--- src/rtl/usb_crc_pkg.sv ---
// Shared types and constants for the serial USB CRC5/CRC16 generator/checker.
// Width-dependent parameter defaults are resolved through the helper functions.
package usb_crc_pkg;

  typedef enum logic {
    GEN = 1'b0,
    CHK = 1'b1
  } crc_mode_t;

  typedef enum logic [1:0] {
    StIdle,
    StData,
    StAppend
  } state_t;

  localparam logic [4:0]  CRC5_POLY  = 5'b00101;
  localparam logic [15:0] CRC16_POLY = 16'h8005;
  localparam logic [4:0]  CRC5_RES   = 5'b01100;
  localparam logic [15:0] CRC16_RES  = 16'h800D;

  function automatic logic [15:0] default_poly(input int unsigned w);
    return (w == 16) ? CRC16_POLY : {11'd0, CRC5_POLY};
  endfunction

  function automatic logic [15:0] default_res(input int unsigned w);
    return (w == 16) ? CRC16_RES : {11'd0, CRC5_RES};
  endfunction

endpackage

--- src/rtl/usb_crc_lfsr.sv ---
// Remainder register: all-ones seed load, one data step per accepted bit, and
// zero-fill shift used while the complemented remainder is streamed out.
module usb_crc_lfsr #(
  parameter int unsigned     CRC_W = 5,
  parameter logic [CRC_W-1:0] POLY = '0
) (
  input  logic             clk,
  input  logic             rst_b,
  input  logic             load_i,
  input  logic             step_i,
  input  logic             shift_i,
  input  logic             din_i,
  output logic [CRC_W-1:0] crc_o,
  output logic [CRC_W-1:0] next_o
);

  logic [CRC_W-1:0] crc_q, crc_d, base;
  logic             fb;

  // A step in the same cycle as a load starts from the seed, not the old value.
  always_comb begin
    base   = load_i ? '1 : crc_q;
    fb     = base[CRC_W-1] ^ din_i;
    next_o = {base[CRC_W-2:0], 1'b0} ^ (fb ? POLY : '0);
    crc_d  = crc_q;
    if (step_i) begin
      crc_d = next_o;
    end else if (shift_i) begin
      crc_d = {crc_q[CRC_W-2:0], 1'b0};
    end else if (load_i) begin
      crc_d = '1;
    end
  end

  always_ff @(posedge clk or negedge rst_b) begin
    if (!rst_b) begin
      crc_q <= '0;
    end else begin
      crc_q <= crc_d;
    end
  end

  assign crc_o = crc_q;

endmodule

--- src/rtl/usb_crc_serial.sv ---
// Bit-serial USB CRC block: generate mode appends the complemented remainder,
// check mode compares the final remainder against the good-packet residue.
module usb_crc_serial
  import usb_crc_pkg::*;
#(
  parameter int unsigned      CRC_W   = 5,
  parameter logic [CRC_W-1:0] POLY    = CRC_W'(default_poly(CRC_W)),
  parameter logic [CRC_W-1:0] RESIDUE = CRC_W'(default_res(CRC_W))
) (
  input  logic clk,
  input  logic rst_b,
  input  logic ce,
  input  logic start,
  input  logic mode,
  input  logic in_valid,
  input  logic in_bit,
  input  logic in_last,
  output logic out_valid,
  output logic out_bit,
  output logic out_last,
  output logic busy,
  output logic crc_ok,
  output logic crc_err
);

  localparam int unsigned CntW = $clog2(CRC_W);

  if (CRC_W != 5 && CRC_W != 16) begin : gen_bad_width
    $error("usb_crc_serial: CRC_W must be 5 or 16");
  end

  state_t           state_q;
  crc_mode_t        mode_q, acc_mode;
  logic [CntW-1:0]  cnt_q;
  logic             out_valid_q, out_bit_q, out_last_q, crc_ok_q, crc_err_q;
  logic             accept, lfsr_load, lfsr_step, lfsr_shift;
  logic [CRC_W-1:0] crc, crc_next;

  always_comb begin
    accept     = ce & in_valid & (start | (state_q == StData));
    acc_mode   = start ? crc_mode_t'(mode) : mode_q;
    lfsr_load  = ce & start;
    lfsr_step  = accept;
    lfsr_shift = ce & ~start & (state_q == StAppend);
  end

  usb_crc_lfsr #(
    .CRC_W (CRC_W),
    .POLY  (POLY)
  ) u_lfsr (
    .clk     (clk),
    .rst_b   (rst_b),
    .load_i  (lfsr_load),
    .step_i  (lfsr_step),
    .shift_i (lfsr_shift),
    .din_i   (in_bit),
    .crc_o   (crc),
    .next_o  (crc_next)
  );

  // Later assignments deliberately override earlier ones within a bit-time.
  always_ff @(posedge clk or negedge rst_b) begin
    if (!rst_b) begin
      state_q     <= StIdle;
      mode_q      <= GEN;
      cnt_q       <= '0;
      out_valid_q <= 1'b0;
      out_bit_q   <= 1'b0;
      out_last_q  <= 1'b0;
      crc_ok_q    <= 1'b0;
      crc_err_q   <= 1'b0;
    end else if (ce) begin
      out_valid_q <= 1'b0;
      out_bit_q   <= 1'b0;
      out_last_q  <= 1'b0;
      crc_ok_q    <= 1'b0;
      crc_err_q   <= 1'b0;
      if (start) begin
        state_q <= StData;
        mode_q  <= crc_mode_t'(mode);
        cnt_q   <= '0;
      end
      if (accept) begin
        out_valid_q <= 1'b1;
        out_bit_q   <= in_bit;
        if (in_last) begin
          if (acc_mode == GEN) begin
            state_q <= StAppend;
            cnt_q   <= '0;
          end else begin
            state_q   <= StIdle;
            crc_ok_q  <= (crc_next == RESIDUE);
            crc_err_q <= (crc_next != RESIDUE);
          end
        end
      end else if (!start && state_q == StAppend) begin
        out_valid_q <= 1'b1;
        out_bit_q   <= ~crc[CRC_W-1];
        cnt_q       <= cnt_q + 1'b1;
        if (cnt_q == CntW'(CRC_W - 1)) begin
          out_last_q <= 1'b1;
          state_q    <= StIdle;
        end
      end
    end
  end

  assign out_valid = out_valid_q;
  assign out_bit   = out_bit_q;
  assign out_last  = out_last_q;
  assign crc_ok    = crc_ok_q;
  assign crc_err   = crc_err_q;
  assign busy      = (state_q != StIdle);

endmodule

--- config.mk ---
export PLATFORM = ihp-sg13g2
export DESIGN_NAME = usb_crc_serial
export DESIGN_NICKNAME = d
export VERILOG_FILES = /design/src/rtl/usb_crc_pkg.sv /design/src/rtl/usb_crc_lfsr.sv /design/src/rtl/usb_crc_serial.sv
export SDC_FILE = /design/constraint.sdc
export NUM_CORES = 1
export LEC_CHECK = 0
export BUFFER_PORTS_ARGS = -buffer_cell sg13g2_buf_4
export CAP_MARGIN = 20
export CELL_PAD_IN_SITES_DETAIL_PLACEMENT = 0
export CELL_PAD_IN_SITES_GLOBAL_PLACEMENT = 1
export CORE_AREA = 30 30 93 96
export CTS_CLUSTER_SIZE = 4
export DETAILED_ROUTE_END_ITERATION = 10
export DIE_AREA = 0 0 123 126
export HOLD_SLACK_MARGIN = 0.12
export PLACE_DENSITY_LB_ADDON = 0.1
export SYNTH_ARGS = -nofsm -noshare
export SYNTH_HDL_FRONTEND = slang
export SYNTH_SLANG_ARGS = --single-unit
--- constraint.sdc ---
create_clock -name clk -period 1.5 [get_ports clk]
set_input_delay 0 -clock clk [delete_from_list [all_inputs] [get_ports clk]]
set_output_delay 0 -clock clk [all_outputs]
set_load 0.005 [all_outputs]
; ---- Yosys cells after proc, flatten, opt, wreduce, memory -nomap -nowiden
; Cells that the tools add are included.
[word_totals]
regBits = 16
input_bits = 8
out_inout_bits = 6
wordCells = 57
[op_classes]
addsub = 1
eq_ne = 5
mux = 29
bitwise = 10
n_reduce_logical = 3
[op_table]
columns = operator, n
row1 = 2-to-1 mux 3 bit, 6
row2 = 2-to-1 mux 5 bit, 3
row3 = 2-to-1 mux 1 bit, 14
row4 = 2-to-1 mux 2 bit, 6
row5 = bitwise AND 1 bit, 5
row6 = equality test 5 x 4 -> 1 bit (second input constant), 1
row7 = inequality test 5 x 4 -> 1 bit (second input constant), 1
row8 = XOR 5 bit, 1
row9 = adder 3 x 1 -> 3 bit (second input constant), 1
row10 = equality test 3 bit (second input constant), 1
row11 = equality test 2 x 1 -> 1 bit (second input constant), 1
row12 = equality test 2 bit (second input constant), 1
row13 = inverter 1 bit, 2
row14 = nonzero test 2 bit, 1
row15 = logical AND 1 bit, 1
row16 = logical NOT 1 bit, 1
row17 = OR 1 bit, 1
row18 = XOR 1 bit, 1

; ---- Logic depth before layout (Yosys ltp)
; Gate-level depths: netlist (run 1).
[depth]
depth_word = 9
mapped_depth = 5

; ---- Modules after synthesis
; From an unflattened synthesis (run 1), not the netlist that was laid out.
[hier_totals]
cells_unflattened = 108
hier_area_um2 = 1631.0
[modules_own_cells]
columns = mod, instances, cells_each, area_each_um2
row1 = usb_crc_serial, 1, 71, 1106.7
row2 = usb_crc_lfsr, 1, 37, 524.2

; ---- Worst setup path after synthesis (run 1)
; No wires, ideal clock.
[synth_path]
path_kind = register -> register
start = reg state_q[1]
end = reg cnt_q[2]
setup_ns = 0.118
t_arrival_ns = 0.693
slack_ns = 0.689
path_stages_with_launch = 5
cell_sequence = dfrbpq_1 > nand3b_1 > or4_1 > a221oi_1 > nand2b_1
[synth_between]
elab_chain_cells = 4
[synth_rtl]
columns = item, line_no
row1 = from (decl), usb_crc_serial.sv:32  ; state_t state_q;
row2 = from (signal assigned), usb_crc_serial.sv:64  ; state_q <= StIdle;
row3 = from (signal assigned), usb_crc_serial.sv:79  ; state_q <= StData;
row4 = from (signal assigned), usb_crc_serial.sv:88  ; state_q <= StAppend;
row5 = equality test 2 x 1 -> 1 bit / equality test 2 bit (equally long branches), "usb_crc_serial.sv:40, usb_crc_serial.sv:96"
row6 = OR 1 bit / logical AND 1 bit (equally long branches), "usb_crc_serial.sv:40, usb_crc_serial.sv:96"
row7 = bitwise AND 1 bit / 2-to-1 mux 3 bit (equally long branches), "usb_crc_serial.sv:40, usb_crc_serial.sv:96"
row8 = 2-to-1 mux 3 bit (*), usb_crc_serial.sv:83  ; if (accept) begin
row9 = to (signal assigned), usb_crc_serial.sv:99  ; cnt_q <= cnt_q + 1'b1;
row10 = to (decl), usb_crc_serial.sv:34  ; logic [CntW-1:0] cnt_q;
; Every way passes the cells marked *; elsewhere a longest branch is shown, timed or not.
; A chain may end at the register's enable or synchronous reset.

; ---- Final worst setup path (run 1)
[layout_path]
start = in ce
end = reg state_q[1]
[layout_between]
elab_chain_cells = 3
[layout_rtl]
columns = item, line_no
row1 = from (decl), usb_crc_serial.sv:12  ; input logic ce,
row2 = bitwise AND 1 bit (2 in series), usb_crc_serial.sv:40  ; accept = ce & in_valid & (start | (state_q == StData));
row3 = 2-to-1 mux 2 bit, usb_crc_serial.sv:83
row4 = to (signal assigned), usb_crc_serial.sv:79
row5 = to (signal assigned), usb_crc_serial.sv:88
row6 = to (signal assigned), usb_crc_serial.sv:91  ; state_q <= StIdle;
; Parallel ways exist; a longest one is shown, timed or not.

==> results.json, run 1 <==
{
  "timing.setup.critical_path_class": "input port to register",
  "routed-via-count": 861,
  "required_ns": 1.56,
  "grt_start_max_net_pins": 9,
  "synth-seq-area-share_pct": 46.2,
  "cts_htree_levels": 2,
  "ports": 14,
  "synth_cells": 108,
  "drt_iter0_drc": 67,
  "crit_path_frequent_cell": "sg13g2_dlygate4sd3_1",
  "slowest_delay_ns": 0.39,
  "grtUsageTotal_pct": 3.10,
  "worst_setup_path_startpoint": "ce",
  "number_of_distinct_library_cell_variants_in_the_gate_level_netlist_after_synthesis": 27,
  "cts_inserted_buffers": 5,
  "achievable-frequency_mhz": 697,
  "max_slew.worst_pin.slew_ns": 0.250,
  "synth.net_count": 116,
  "clkSinkCount": 16,
  "chip_width_microns": 123,
  "placedCellCount": 124,
  "crit_arrival_ns": 1.50,
  "synthesis.area_sq_mm": 0.00170,
  "vias_per_cell": 6.11,
  "fin_skew_ns": 0.00552,
  "worst-path-buf-inv": 4,
  "final_cycle_utilization_of_the_critical_path_pct": 95.7,
  "cap_violations": 0,
  "unrepaired_setup_endpoints_after_global_routing": "false",
  "r2r_start": "state_q[1]",
  "synthesis.yosys.warnings": 1,
  "layoutNonFillerInstCount": 141,
  "cp_max_fo": 8,
  "floorplan.core_area_sq_mm": 0.00401,
  "layout-drive-gt1-share_pct": 16.3,
  "crit_path_cell_trace": "dlygate4sd3_1 -> buf_8 -> nand2_1 -> dlygate4sd3_1 -> a21oi_2 -> nand3_1 -> dlygate4sd3_1 -> o21ai_1",
  "first_pass_iters": 4,
  "wirelength_microns": 3400,
  "outcome": "complete, no violations",
  "hold_slack_ns": 0.128,
  "num_antenna_cells": 0,
  "finalPower_mw": 1.04,
  "rows": 17,
  "syn-mean-instance-area_sq_um": 15.7,
  "first_pass_grt_wire_length_microns": 5280,
  "global_route.overflow_total": 0,
  "area_growth_syn_to_layout_pct": 24.7,
  "setup_viol": 0,
  "fin_ws_ns": 0.0651,
  "fanout_violations": 0,
  "crit_path_end_kind": "register",
  "die_h_microns": 126,
  "critPathSlowestCell": "sg13g2_dlygate4sd3_1",
  "multiInputGateArea_sq_um": 813,
  "number_of_antenna_violations_at_the_first_check_in_global_routing": 0,
  "number_of_buffers_on_the_longest_clock_path": 2,
  "maxSlewViolCount": 0,
  "wl_per_cell_microns": 24.1,
  "pwr_density_cell_mw_per_mm2": 491,
  "fin_nets": 151,
  "relSlewSlack_pct": 90.0,
  "port_buffers": 13,
  "ir_worst_vdd_uv": 2620,
  "hold_class": "input port to register",
  "leakage_power_nw": 131,
  "layout_min_cycle_time_ns": 1.43,
  "clock_tree.root_cell": "sg13g2_buf_2",
  "final_antenna_net_count": 0,
  "worst_setup_hold_path_clk_slew_ns": 0.05,
  "drcViolationCount": 0,
  "detailedPlace.worstSlack_ns": 0.539,
  "floorplan.die_area_sq_mm": 0.0155,
  "totalNegativeSetupSlack_ns": 0,
  "critical_path.startpoint_type": "input port",
  "first_global_vias": 898,
  "tritoncts": "built",
  "seqCellArea_sq_um": 784,
  "critical-path-top-delay-family": "buffers and inverters",
  "yosys_register_bits": 16,
  "clk-insertion-delay-late_ns": 0.19,
  "tap_cells": 0,
  "fill_cells": 234,
  "hold_violations": 0,
  "hold_start": "start",
  "detailedPlacementHpwl_microns": 2530,
  "gp_routability_congestion": 0.478,
  "effective_utilization_at_floorplan_pct": 42.3
}
## where the power goes
part	internal [mW]	switching (mW)
Sequential	0.638	0.0383
Clock	0.0659	0.0964
Combinational	0.111	0.0896
Total	0.815	0.224
## path summary, 6_finish.rpt
| path | end | slack, ns | cells past startpoint |
|---|---|---|---|
| setup / recovery | state_q[1] | 0.07 | 8 |
| hold / removal | u_lfsr.crc_o[0] | 0.13 | 5 |
| setup reg to reg | state_q[1] | 0.39 | 5 |
| hold reg to reg | crc_ok | 0.29 | 2 |
| max in group asynchronous | u_lfsr.crc_o[1] | 0.84 | 3 |
| min in group asynchronous | cnt_q[1] | 0.37 | 2 |
## cell usage after synthesis (all sizes together)
cell type,number,share of area [%]
a22oi,6,3.8
mux2,4,4.3
nand4,1,0.64
a21oi,6,3.5
nor3,3,1.6
nor2b,3,2.0
inv,9,3.2
a221oi,4,3.4
buf,3,2.7
nand2b,4,2.1
xor2,1,0.86
o21ai,13,7.0
and2,3,1.6
nand3,6,3.2
nor2,8,3.4
dfrbpq,16,46
or4,2,1.7
nor4,1,0.64
xnor2,1,0.86
nand3b,3,2.2
nand2,11,4.9
## per-layer routing
metal   wire length, microns  track usage, %  vias up
Metal5                     0               0        -
Metal4                    26               0        0
Metal3                  1530            5.22        4
Metal2                  1850            7.44      394
Metal1                     -               -      463
## layout make-up
| type | instances | area share, % |
|---|---|---|
| inverters | 9 | 2.57 |
| multi-input cells | 80 | 38.4 |
| flip-flops and latches | 16 | 37.0 |
| clock buffers | 5 | 2.14 |
| repair buffers | 31 | 19.8 |
## cell families after synthesis
family                 share of synthesized area, %
flip-flops                                     46.2
multiplexers                                   4.28
AO/OA/AOI/OAI                                  17.7
XOR/XNOR                                       1.71
AND/OR/NAND/NOR                                24.2
buffers and inverters                          5.88
## metrics by stage
stage	cell area, sq um	util (%)
detailed placement	1880	47.0
finish	2120	52.8
CTS	2090	52.2
global placement	1880	47.0
global route	2120	52.8
floorplan	1700	-
## flip-flops by register name (all words and copies together), names as in the netlist
name and flops:
cnt_q 3, out_valid 1, crc_ok 1, mode_q 1
crc_err 1, u_lfsr.crc_o 5, state_q 2, out_bit 1
out_last 1
## worst min-delay path: cells and delay by family
family	cells	cell delay (ns)
AO/OA/AOI/OAI	1	0.04
buffers and inverters	1	0.07
AND/OR/NAND/NOR	3	0.17
## layout by cell type, fill, tap and decap left out
cell type	n
sg13g2_buf_2	5
sg13g2_dfrbpq_1	16
sg13g2_nor3_1	3
sg13g2_nor2b_1	1
sg13g2_inv_4	1
sg13g2_buf_8	1
sg13g2_a21oi_2	1
sg13g2_xnor2_1	1
sg13g2_buf_1	8
sg13g2_or4_1	2
sg13g2_nor2b_2	2
sg13g2_nand4_1	1
sg13g2_inv_1	8
sg13g2_and2_1	3
sg13g2_a221oi_1	4
sg13g2_nor2_1	8
sg13g2_nand2_1	10
sg13g2_nand2_2	1
sg13g2_nor4_1	1
sg13g2_nand3b_1	3
sg13g2_buf_4	12
sg13g2_o21ai_1	13
sg13g2_dlygate4sd3_1	10
sg13g2_xor2_1	1
sg13g2_a21oi_1	5
sg13g2_a22oi_1	6
sg13g2_mux2_1	4
sg13g2_nand2b_1	4
sg13g2_nand3_1	6
## timing repair
action                                  CTS  global route
endpoints found under the setup margin    0             1
endpoints found under the hold margin    14             0
gates resized for setup                   0             1
setup buffers                             0             2
hold buffers                             10             0
No activity file was read; power rests on OpenSTA's default activity.
==> run 2: changes to the inputs <==
--- a/config.mk
+++ b/config.mk
@@ -15,6 +15,9 @@
 export DIE_AREA = 0 0 123 126
 export HOLD_SLACK_MARGIN = 0.12
 export PLACE_DENSITY_LB_ADDON = 0.1
+export SKIP_CTS_REPAIR_TIMING = 1
+export SLEW_MARGIN = 20
 export SYNTH_ARGS = -nofsm -noshare
 export SYNTH_HDL_FRONTEND = slang
+export SYNTH_HIERARCHICAL = 1
 export SYNTH_SLANG_ARGS = --single-unit
==> results.json, run 2 <==
{
  "relSlewSlack_pct": 91.1,
  "critPathSlowestCell": "sg13g2_dlygate4sd3_1",
  "unrepaired_setup_endpoints_after_global_routing": "false",
  "syn-mean-instance-area_sq_um": 15.1,
  "layout_min_cycle_time_ns": 1.38,
  "cap_violations": 0,
  "floorplan.core_area_sq_mm": 0.00401,
  "timing.setup.critical_path_class": "input port to register",
  "crit_path_end_kind": "register",
  "flip_flop_count_of_the_largest_register_all_copies_and_words_added": 5,
  "layout.cells.most_common": "sg13g2_dfrbpq_1",
  "first_global_vias": 780,
  "power_frac_clock_pct": 15.6,
  "hold_path_depth": 5,
  "worst-path-buf-inv": 4,
  "fin_ws_ns": 0.122,
  "final_antenna_net_count": 0,
  "synth_top_area_cell": "sg13g2_dfrbpq_1",
  "clk-insertion-delay-late_ns": 0.18,
  "hold_violations": 0,
  "vias_per_cell": 5.79,
  "top_library_cells_by_usage_in_the_layout_fill_and_taps_aside": "16 x sg13g2_dfrbpq_1, 13 x sg13g2_inv_1, 13 x sg13g2_nand2_1, 13 x sg13g2_o21ai_1, 13 x sg13g2_buf_4",
  "clkSinkCount": 16,
  "number_of_buffers_on_the_longest_clock_path": 2,
  "outcome": "complete, no violations",
  "synthesis.yosys.warnings": 4,
  "pwr_density_cell_mw_per_mm2": 502,
  "r2r_start": "state_q[1]",
  "synth_commonest_cells": "16 x sg13g2_dfrbpq_1, 13 x sg13g2_inv_1, 13 x sg13g2_nand2_1, 13 x sg13g2_o21ai_1, 9 x sg13g2_nand2b_1",
  "crit_path_cell_trace": "dlygate4sd3_1 -> buf_4 -> buf_1 -> nand2b_1 -> or2_1 -> inv_1 -> or2_1 -> nand2b_1 -> o21ai_1 -> a221oi_1",
  "critical_path.startpoint_type": "input port",
  "cp_max_fo": 7,
  "setup_viol": 0,
  "drt_iter0_drc": 43,
  "first_pass_iters": 4,
  "grt_start_max_net_pins": 9,
  "fanout_violations": 0,
  "wirelength_microns": 3190,
  "tritoncts": "built",
  "routed-via-count": 793,
  "netSwitchingFraction_pct": 20.8,
  "slowest_delay_ns": 0.35,
  "die_h_microns": 126,
  "leakage_power_nw": 135,
  "fin_nets": 147,
  "port_buffers": 13,
  "detailedPlacementHpwl_microns": 2520,
  "cts_inserted_buffers": 5,
  "ys.flop_type": "sg13g2_dfrbpq_1",
  "layout-drive-gt1-share_pct": 15.3,
  "synth.net_count": 116,
  "critical-path-top-delay-family": "buffers and inverters",
  "r2r_setup_slack_ns": 0.26,
  "achievable-frequency_mhz": 726,
  "synth-seq-area-share_pct": 48.1,
  "tap_cells": 0,
  "worstReg2RegEnd": "u_lfsr/crc_o[2]",
  "hold_start": "in_valid",
  "clock_tree.root_cell": "sg13g2_buf_2",
  "chip_width_microns": 123,
  "first_pass_grt_wire_length_microns": 4840,
  "detailedPlace.worstSlack_ns": 0.287,
  "grtUsageTotal_pct": 2.87,
  "global_route.overflow_total": 0,
  "gp_routability_congestion": 0.479,
  "area_growth_syn_to_layout_pct": 23.6,
  "hold_path_end": "u_lfsr/crc_o[0]",
  "hold_class": "input port to register",
  "maxSlewViolCount": 0,
  "totalNegativeSetupSlack_ns": 0,
  "post-synth-top-count-cell": "sg13g2_dfrbpq_1",
  "num_antenna_cells": 0,
  "wl_per_cell_microns": 23.3,
  "net-switching-power_mw": 0.210,
  "synth_cells": 108,
  "comb_power_share_pct": 17.8,
  "required_ns": 1.53,
  "crit_arrival_ns": 1.40,
  "fin_skew_ns": 0.00529,
  "synth_largest_type_area_fraction_pct": 48.1,
  "max_slew.worst_pin.slew_ns": 0.223,
  "yosys_register_bits": 16,
  "seq_power_share_pct": 66.5,
  "internal_power_mw": 0.802,
  "number_of_antenna_violations_at_the_first_check_in_global_routing": 0,
  "rows": 17,
  "number_of_distinct_library_cell_variants_in_the_gate_level_netlist_after_synthesis": 25,
  "worst_setup_hold_path_clk_slew_ns": 0.05,
  "reg2regPathDepth": 6,
  "synthesis.area_sq_mm": 0.00163,
  "effective_utilization_at_floorplan_pct": 40.7,
  "ports": 14,
  "final_cycle_utilization_of_the_critical_path_pct": 91.8,
  "cts_htree_levels": 2,
  "ir_worst_vdd_uv": 2640,
  "floorplan.die_area_sq_mm": 0.0155,
  "synth_top_cells_by_area": "sg13g2_dfrbpq_1 48%, sg13g2_o21ai_1 7.2%, sg13g2_nand2_1 5.8%",
  "drcViolationCount": 0
}
==> run 2: cell type report <==
cell class	instances	area, sq um
Clock buffer	5	45.4
Fill cell	238	1990
Inverter	13	70.8
Multi-Input combinational cell	77	760
Sequential cell	16	784
Timing Repair Buffer	26	356
==> run 2: worst max path at each step <==
stage | slack [ns] | cells past startpoint | start | to
5_1_grt | 0.01 | 10 | ce | u_lfsr/crc_o[2]
4_1_cts | 0.26 | 6 | state_q[1] | u_lfsr/crc_o[2]
6_report | 0.12 | 10 | ce | u_lfsr/crc_o[2]
3_3_place_gp | 0.31 | 6 | state_q[1] | u_lfsr/crc_o[2]
2_1_floorplan | 0.45 | 6 | state_q[1] | u_lfsr/crc_o[2]
3_5_place_dp | 0.29 | 6 | state_q[1] | u_lfsr/crc_o[2]
==> run 2: worst reg2reg max path, stage delays in order (launching register included) <==
cell and delay [ns]:
sg13g2_dfrbpq_1 0.23, sg13g2_nand2b_2 0.15, sg13g2_a21oi_2 0.17, sg13g2_or2_1 0.18, sg13g2_nand2b_1 0.10, sg13g2_o21ai_1 0.05, sg13g2_a221oi_1 0.19
==> run 2: layer usage <==
metal / GRT usage [%] / vias to the layer above / wire [microns]
Metal4: 0 / 0 / 40
Metal2: 8.31 / 350 / 1960
Metal3: 3.76 / 4 / 1200
Metal5: 0 / - / 0
Metal1: - / 439 / -
==> run 2: logic make-up after synthesis <==
group	after synthesis	share of synthesized area [%]
buffers and inverters	15	5.34
DFF	16	48.1
muxes	2	2.22
and+or+nand+nor	47	26.3
AOI/OAI and AO/OA	26	16.3
xor gates and xnor gates	2	1.78
==> run 2: power groups by stage <==
stage	sequential (mW)	combinational, mW	clock (mW)
2_1_floorplan	0.671	0.110	0
3_3_place_gp	0.680	0.165	0
3_5_place_dp	0.681	0.166	0
4_1_cts	0.673	0.167	0.166
5_1_grt	0.679	0.198	0.184
6_report	0.674	0.181	0.158
==> run 2: per-stage QoR <==
stage / area, sq um / hold WS, ns / utilization, % / power (mW) / cells
global route: 2020 / 0.162 / 50.3 / 1.06 / 137
detailed placement: 1840 / 0.188 / 45.9 / 0.847 / 124
floorplan: 1630 / 0.0796 / - / 0.780 / 108
global placement: 1840 / 0.186 / 45.9 / 0.846 / 124
finish: 2020 / 0.141 / 50.3 / 1.01 / 137
CTS: 1890 / -0.0124 / 47.0 / 1.01 / 129
==> run 3: changes to the inputs <==
--- a/config.mk
+++ b/config.mk
@@ -14,8 +14,10 @@
 export DETAILED_ROUTE_END_ITERATION = 10
 export DIE_AREA = 0 0 123 126
 export HOLD_SLACK_MARGIN = 0.12
-export PLACE_DENSITY_LB_ADDON = 0.1
+export PLACE_DENSITY = 0.79
+export SETUP_SLACK_MARGIN = 0.3
 export SKIP_CTS_REPAIR_TIMING = 1
+export SKIP_LAST_GASP = 1
 export SLEW_MARGIN = 20
 export SYNTH_ARGS = -nofsm -noshare
 export SYNTH_HDL_FRONTEND = slang
==> results.json, run 3 (same netlist as run 2, synthesis figures left out) <==
{
  "crit_arrival_ns": 1.16,
  "critPathSlowestCell": "sg13g2_dfrbpq_1",
  "fin_skew_ns": 0.00190,
  "layout.cells.most_common": "sg13g2_dfrbpq_1",
  "area_growth_syn_to_layout_pct": 25.5,
  "layout_min_cycle_time_ns": 1.13,
  "die_h_microns": 126,
  "hold_class": "input port to register",
  "cts_inserted_buffers": 5,
  "ports": 14,
  "metal4_wirelength_microns": 90,
  "floorplan.core_area_sq_mm": 0.00401,
  "rows": 17,
  "first_pass_grt_wire_length_microns": 4670,
  "achievable-frequency_mhz": 888,
  "final_antenna_net_count": 0,
  "required_ns": 1.53,
  "tap_cells": 0,
  "timing.setup.critical_path_class": "register to register",
  "floorplan.die_area_sq_mm": 0.0155,
  "maxSlewViolCount": 0,
  "tritoncts": "built",
  "drcViolationCount": 0,
  "port_buffers": 13,
  "unrepaired_setup_endpoints_after_global_routing": "false",
  "final_cycle_utilization_of_the_critical_path_pct": 75.1,
  "grt_start_max_net_pins": 9,
  "critical_path.startpoint_type": "register",
  "clk-insertion-delay-late_ns": 0.18,
  "global_route.overflow_total": 0,
  "cp_max_fo": 6,
  "num_antenna_cells": 0,
  "routed-via-count": 835,
  "ir_worst_vdd_uv": 2980,
  "first_pass_iters": 4,
  "slowest_delay_ns": 0.23,
  "grtUsageTotal_pct": 2.76,
  "detailedPlacementHpwl_microns": 2420,
  "clkSinkCount": 16,
  "chip_width_microns": 123,
  "cap_violations": 0,
  "max_slew.worst_pin.slew_ns": 0.231,
  "leakage_power_nw": 135,
  "cts_htree_levels": 2,
  "worst_setup_hold_path_clk_slew_ns": 0.05,
  "fill_cells": 231,
  "hold_slack_ns": 0.104,
  "setup_viol": 0,
  "pwr_density_cell_mw_per_mm2": 495,
  "totalNegativeSetupSlack_ns": 0,
  "number_of_buffers_on_the_longest_clock_path": 2,
  "drt_iter0_drc": 36,
  "number_of_antenna_violations_at_the_first_check_in_global_routing": 0,
  "outcome": "complete, no violations",
  "crit_path_end_kind": "register",
  "clock_tree.root_cell": "sg13g2_buf_2",
  "wirelength_microns": 3160,
  "fin_nets": 150,
  "flip_flop_count_of_the_largest_register_all_copies_and_words_added": 5,
  "first_global_vias": 796,
  "effective_utilization_at_floorplan_pct": 40.7,
  "layout-drive-gt1-share_pct": 15.0,
  "gp_routability_congestion": 0.473,
  "metal2Wirelength_microns": 1840,
  "wl_per_cell_microns": 22.6,
  "crit_path_cell_trace": "nand2b_1 -> or2_1 -> inv_1 -> or2_1 -> nand2b_1 -> o21ai_1 -> a221oi_1",
  "top_library_cells_by_usage_in_the_layout_fill_and_taps_aside": "16 x sg13g2_dfrbpq_1, 13 x sg13g2_inv_1, 13 x sg13g2_nand2_1, 13 x sg13g2_o21ai_1, 13 x sg13g2_buf_4",
  "fanout_violations": 0,
  "hold_violations": 0,
  "metal3WireLength_microns": 1230,
  "vias_per_cell": 5.96,
  "relSlewSlack_pct": 90.8
}
-- run 3: cell count changes in the layout (fill, tap and decap cells not counted) --
cell / previous run / this run
sg13g2_buf_1: 5 / 7
sg13g2_dlygate4sd3_1: 8 / 9
-- run 3: power by group --
part | total, mW | internal, mW | switching, mW
combinational | 0.183 | 0.0981 | 0.0850
sequential | 0.673 | 0.639 | 0.0344
clock | 0.158 | 0.0658 | 0.0917
-- run 3: metal layers --
| metal | vias to the layer above | global-route usage, % | part of all wire, % |
|---|---|---|---|
| Metal1 | 444 | - | - |
| Metal2 | 369 | 7.23 | 58 |
| Metal3 | 22 | 4.19 | 39 |
| Metal4 | 0 | 0 | 2.9 |
| Metal5 | - | 0 | 0 |
-- run 3: through the flow --
stage	power [mW]	setup slack, ns	util, %	cells	cell area [sq um]
finish	1.01	0.374	51.0	140	2050
global route	1.06	0.296	51.0	140	2050
CTS	1.00	0.330	47.0	129	1890
detailed placement	0.846	0.349	45.9	124	1840
global placement	0.843	0.361	45.9	124	1840
floorplan	0.780	0.445	-	108	1630
-- run 3: final timing paths --
kind                                  from         endpoint  slack (ns)  depth (start not counted)
worst max-delay path            state_q[0]  u_lfsr/crc_o[2]        0.37                          7
worst min-delay path              in_valid        out_valid        0.10                          4
max in group asynchronous            rst_b          out_bit        0.85                          3
worst min register to register     crc_err          crc_err        0.31                          2
worst max register to register  state_q[0]  u_lfsr/crc_o[2]        0.37                          7
min in group asynchronous            rst_b  u_lfsr/crc_o[0]        0.36                          2
-- run 3: critical path: cells and delay by family, from the launching register on --
kind	cells	cell delay (ns)
and+or+nand+nor	4	0.46
AOI/OAI and AO/OA	2	0.22
buffers and inverters	1	0.06
DFF	1	0.23
-- run 3: area by class of cell --
class                           count  area, sq um  area share [%]
Sequential cell                    16          784            38.3
Clock buffer                        5         45.4            2.22
Timing Repair Buffer               29          386            18.9
Inverter                           13         70.8            3.46
Multi-Input combinational cell     77          760            37.1
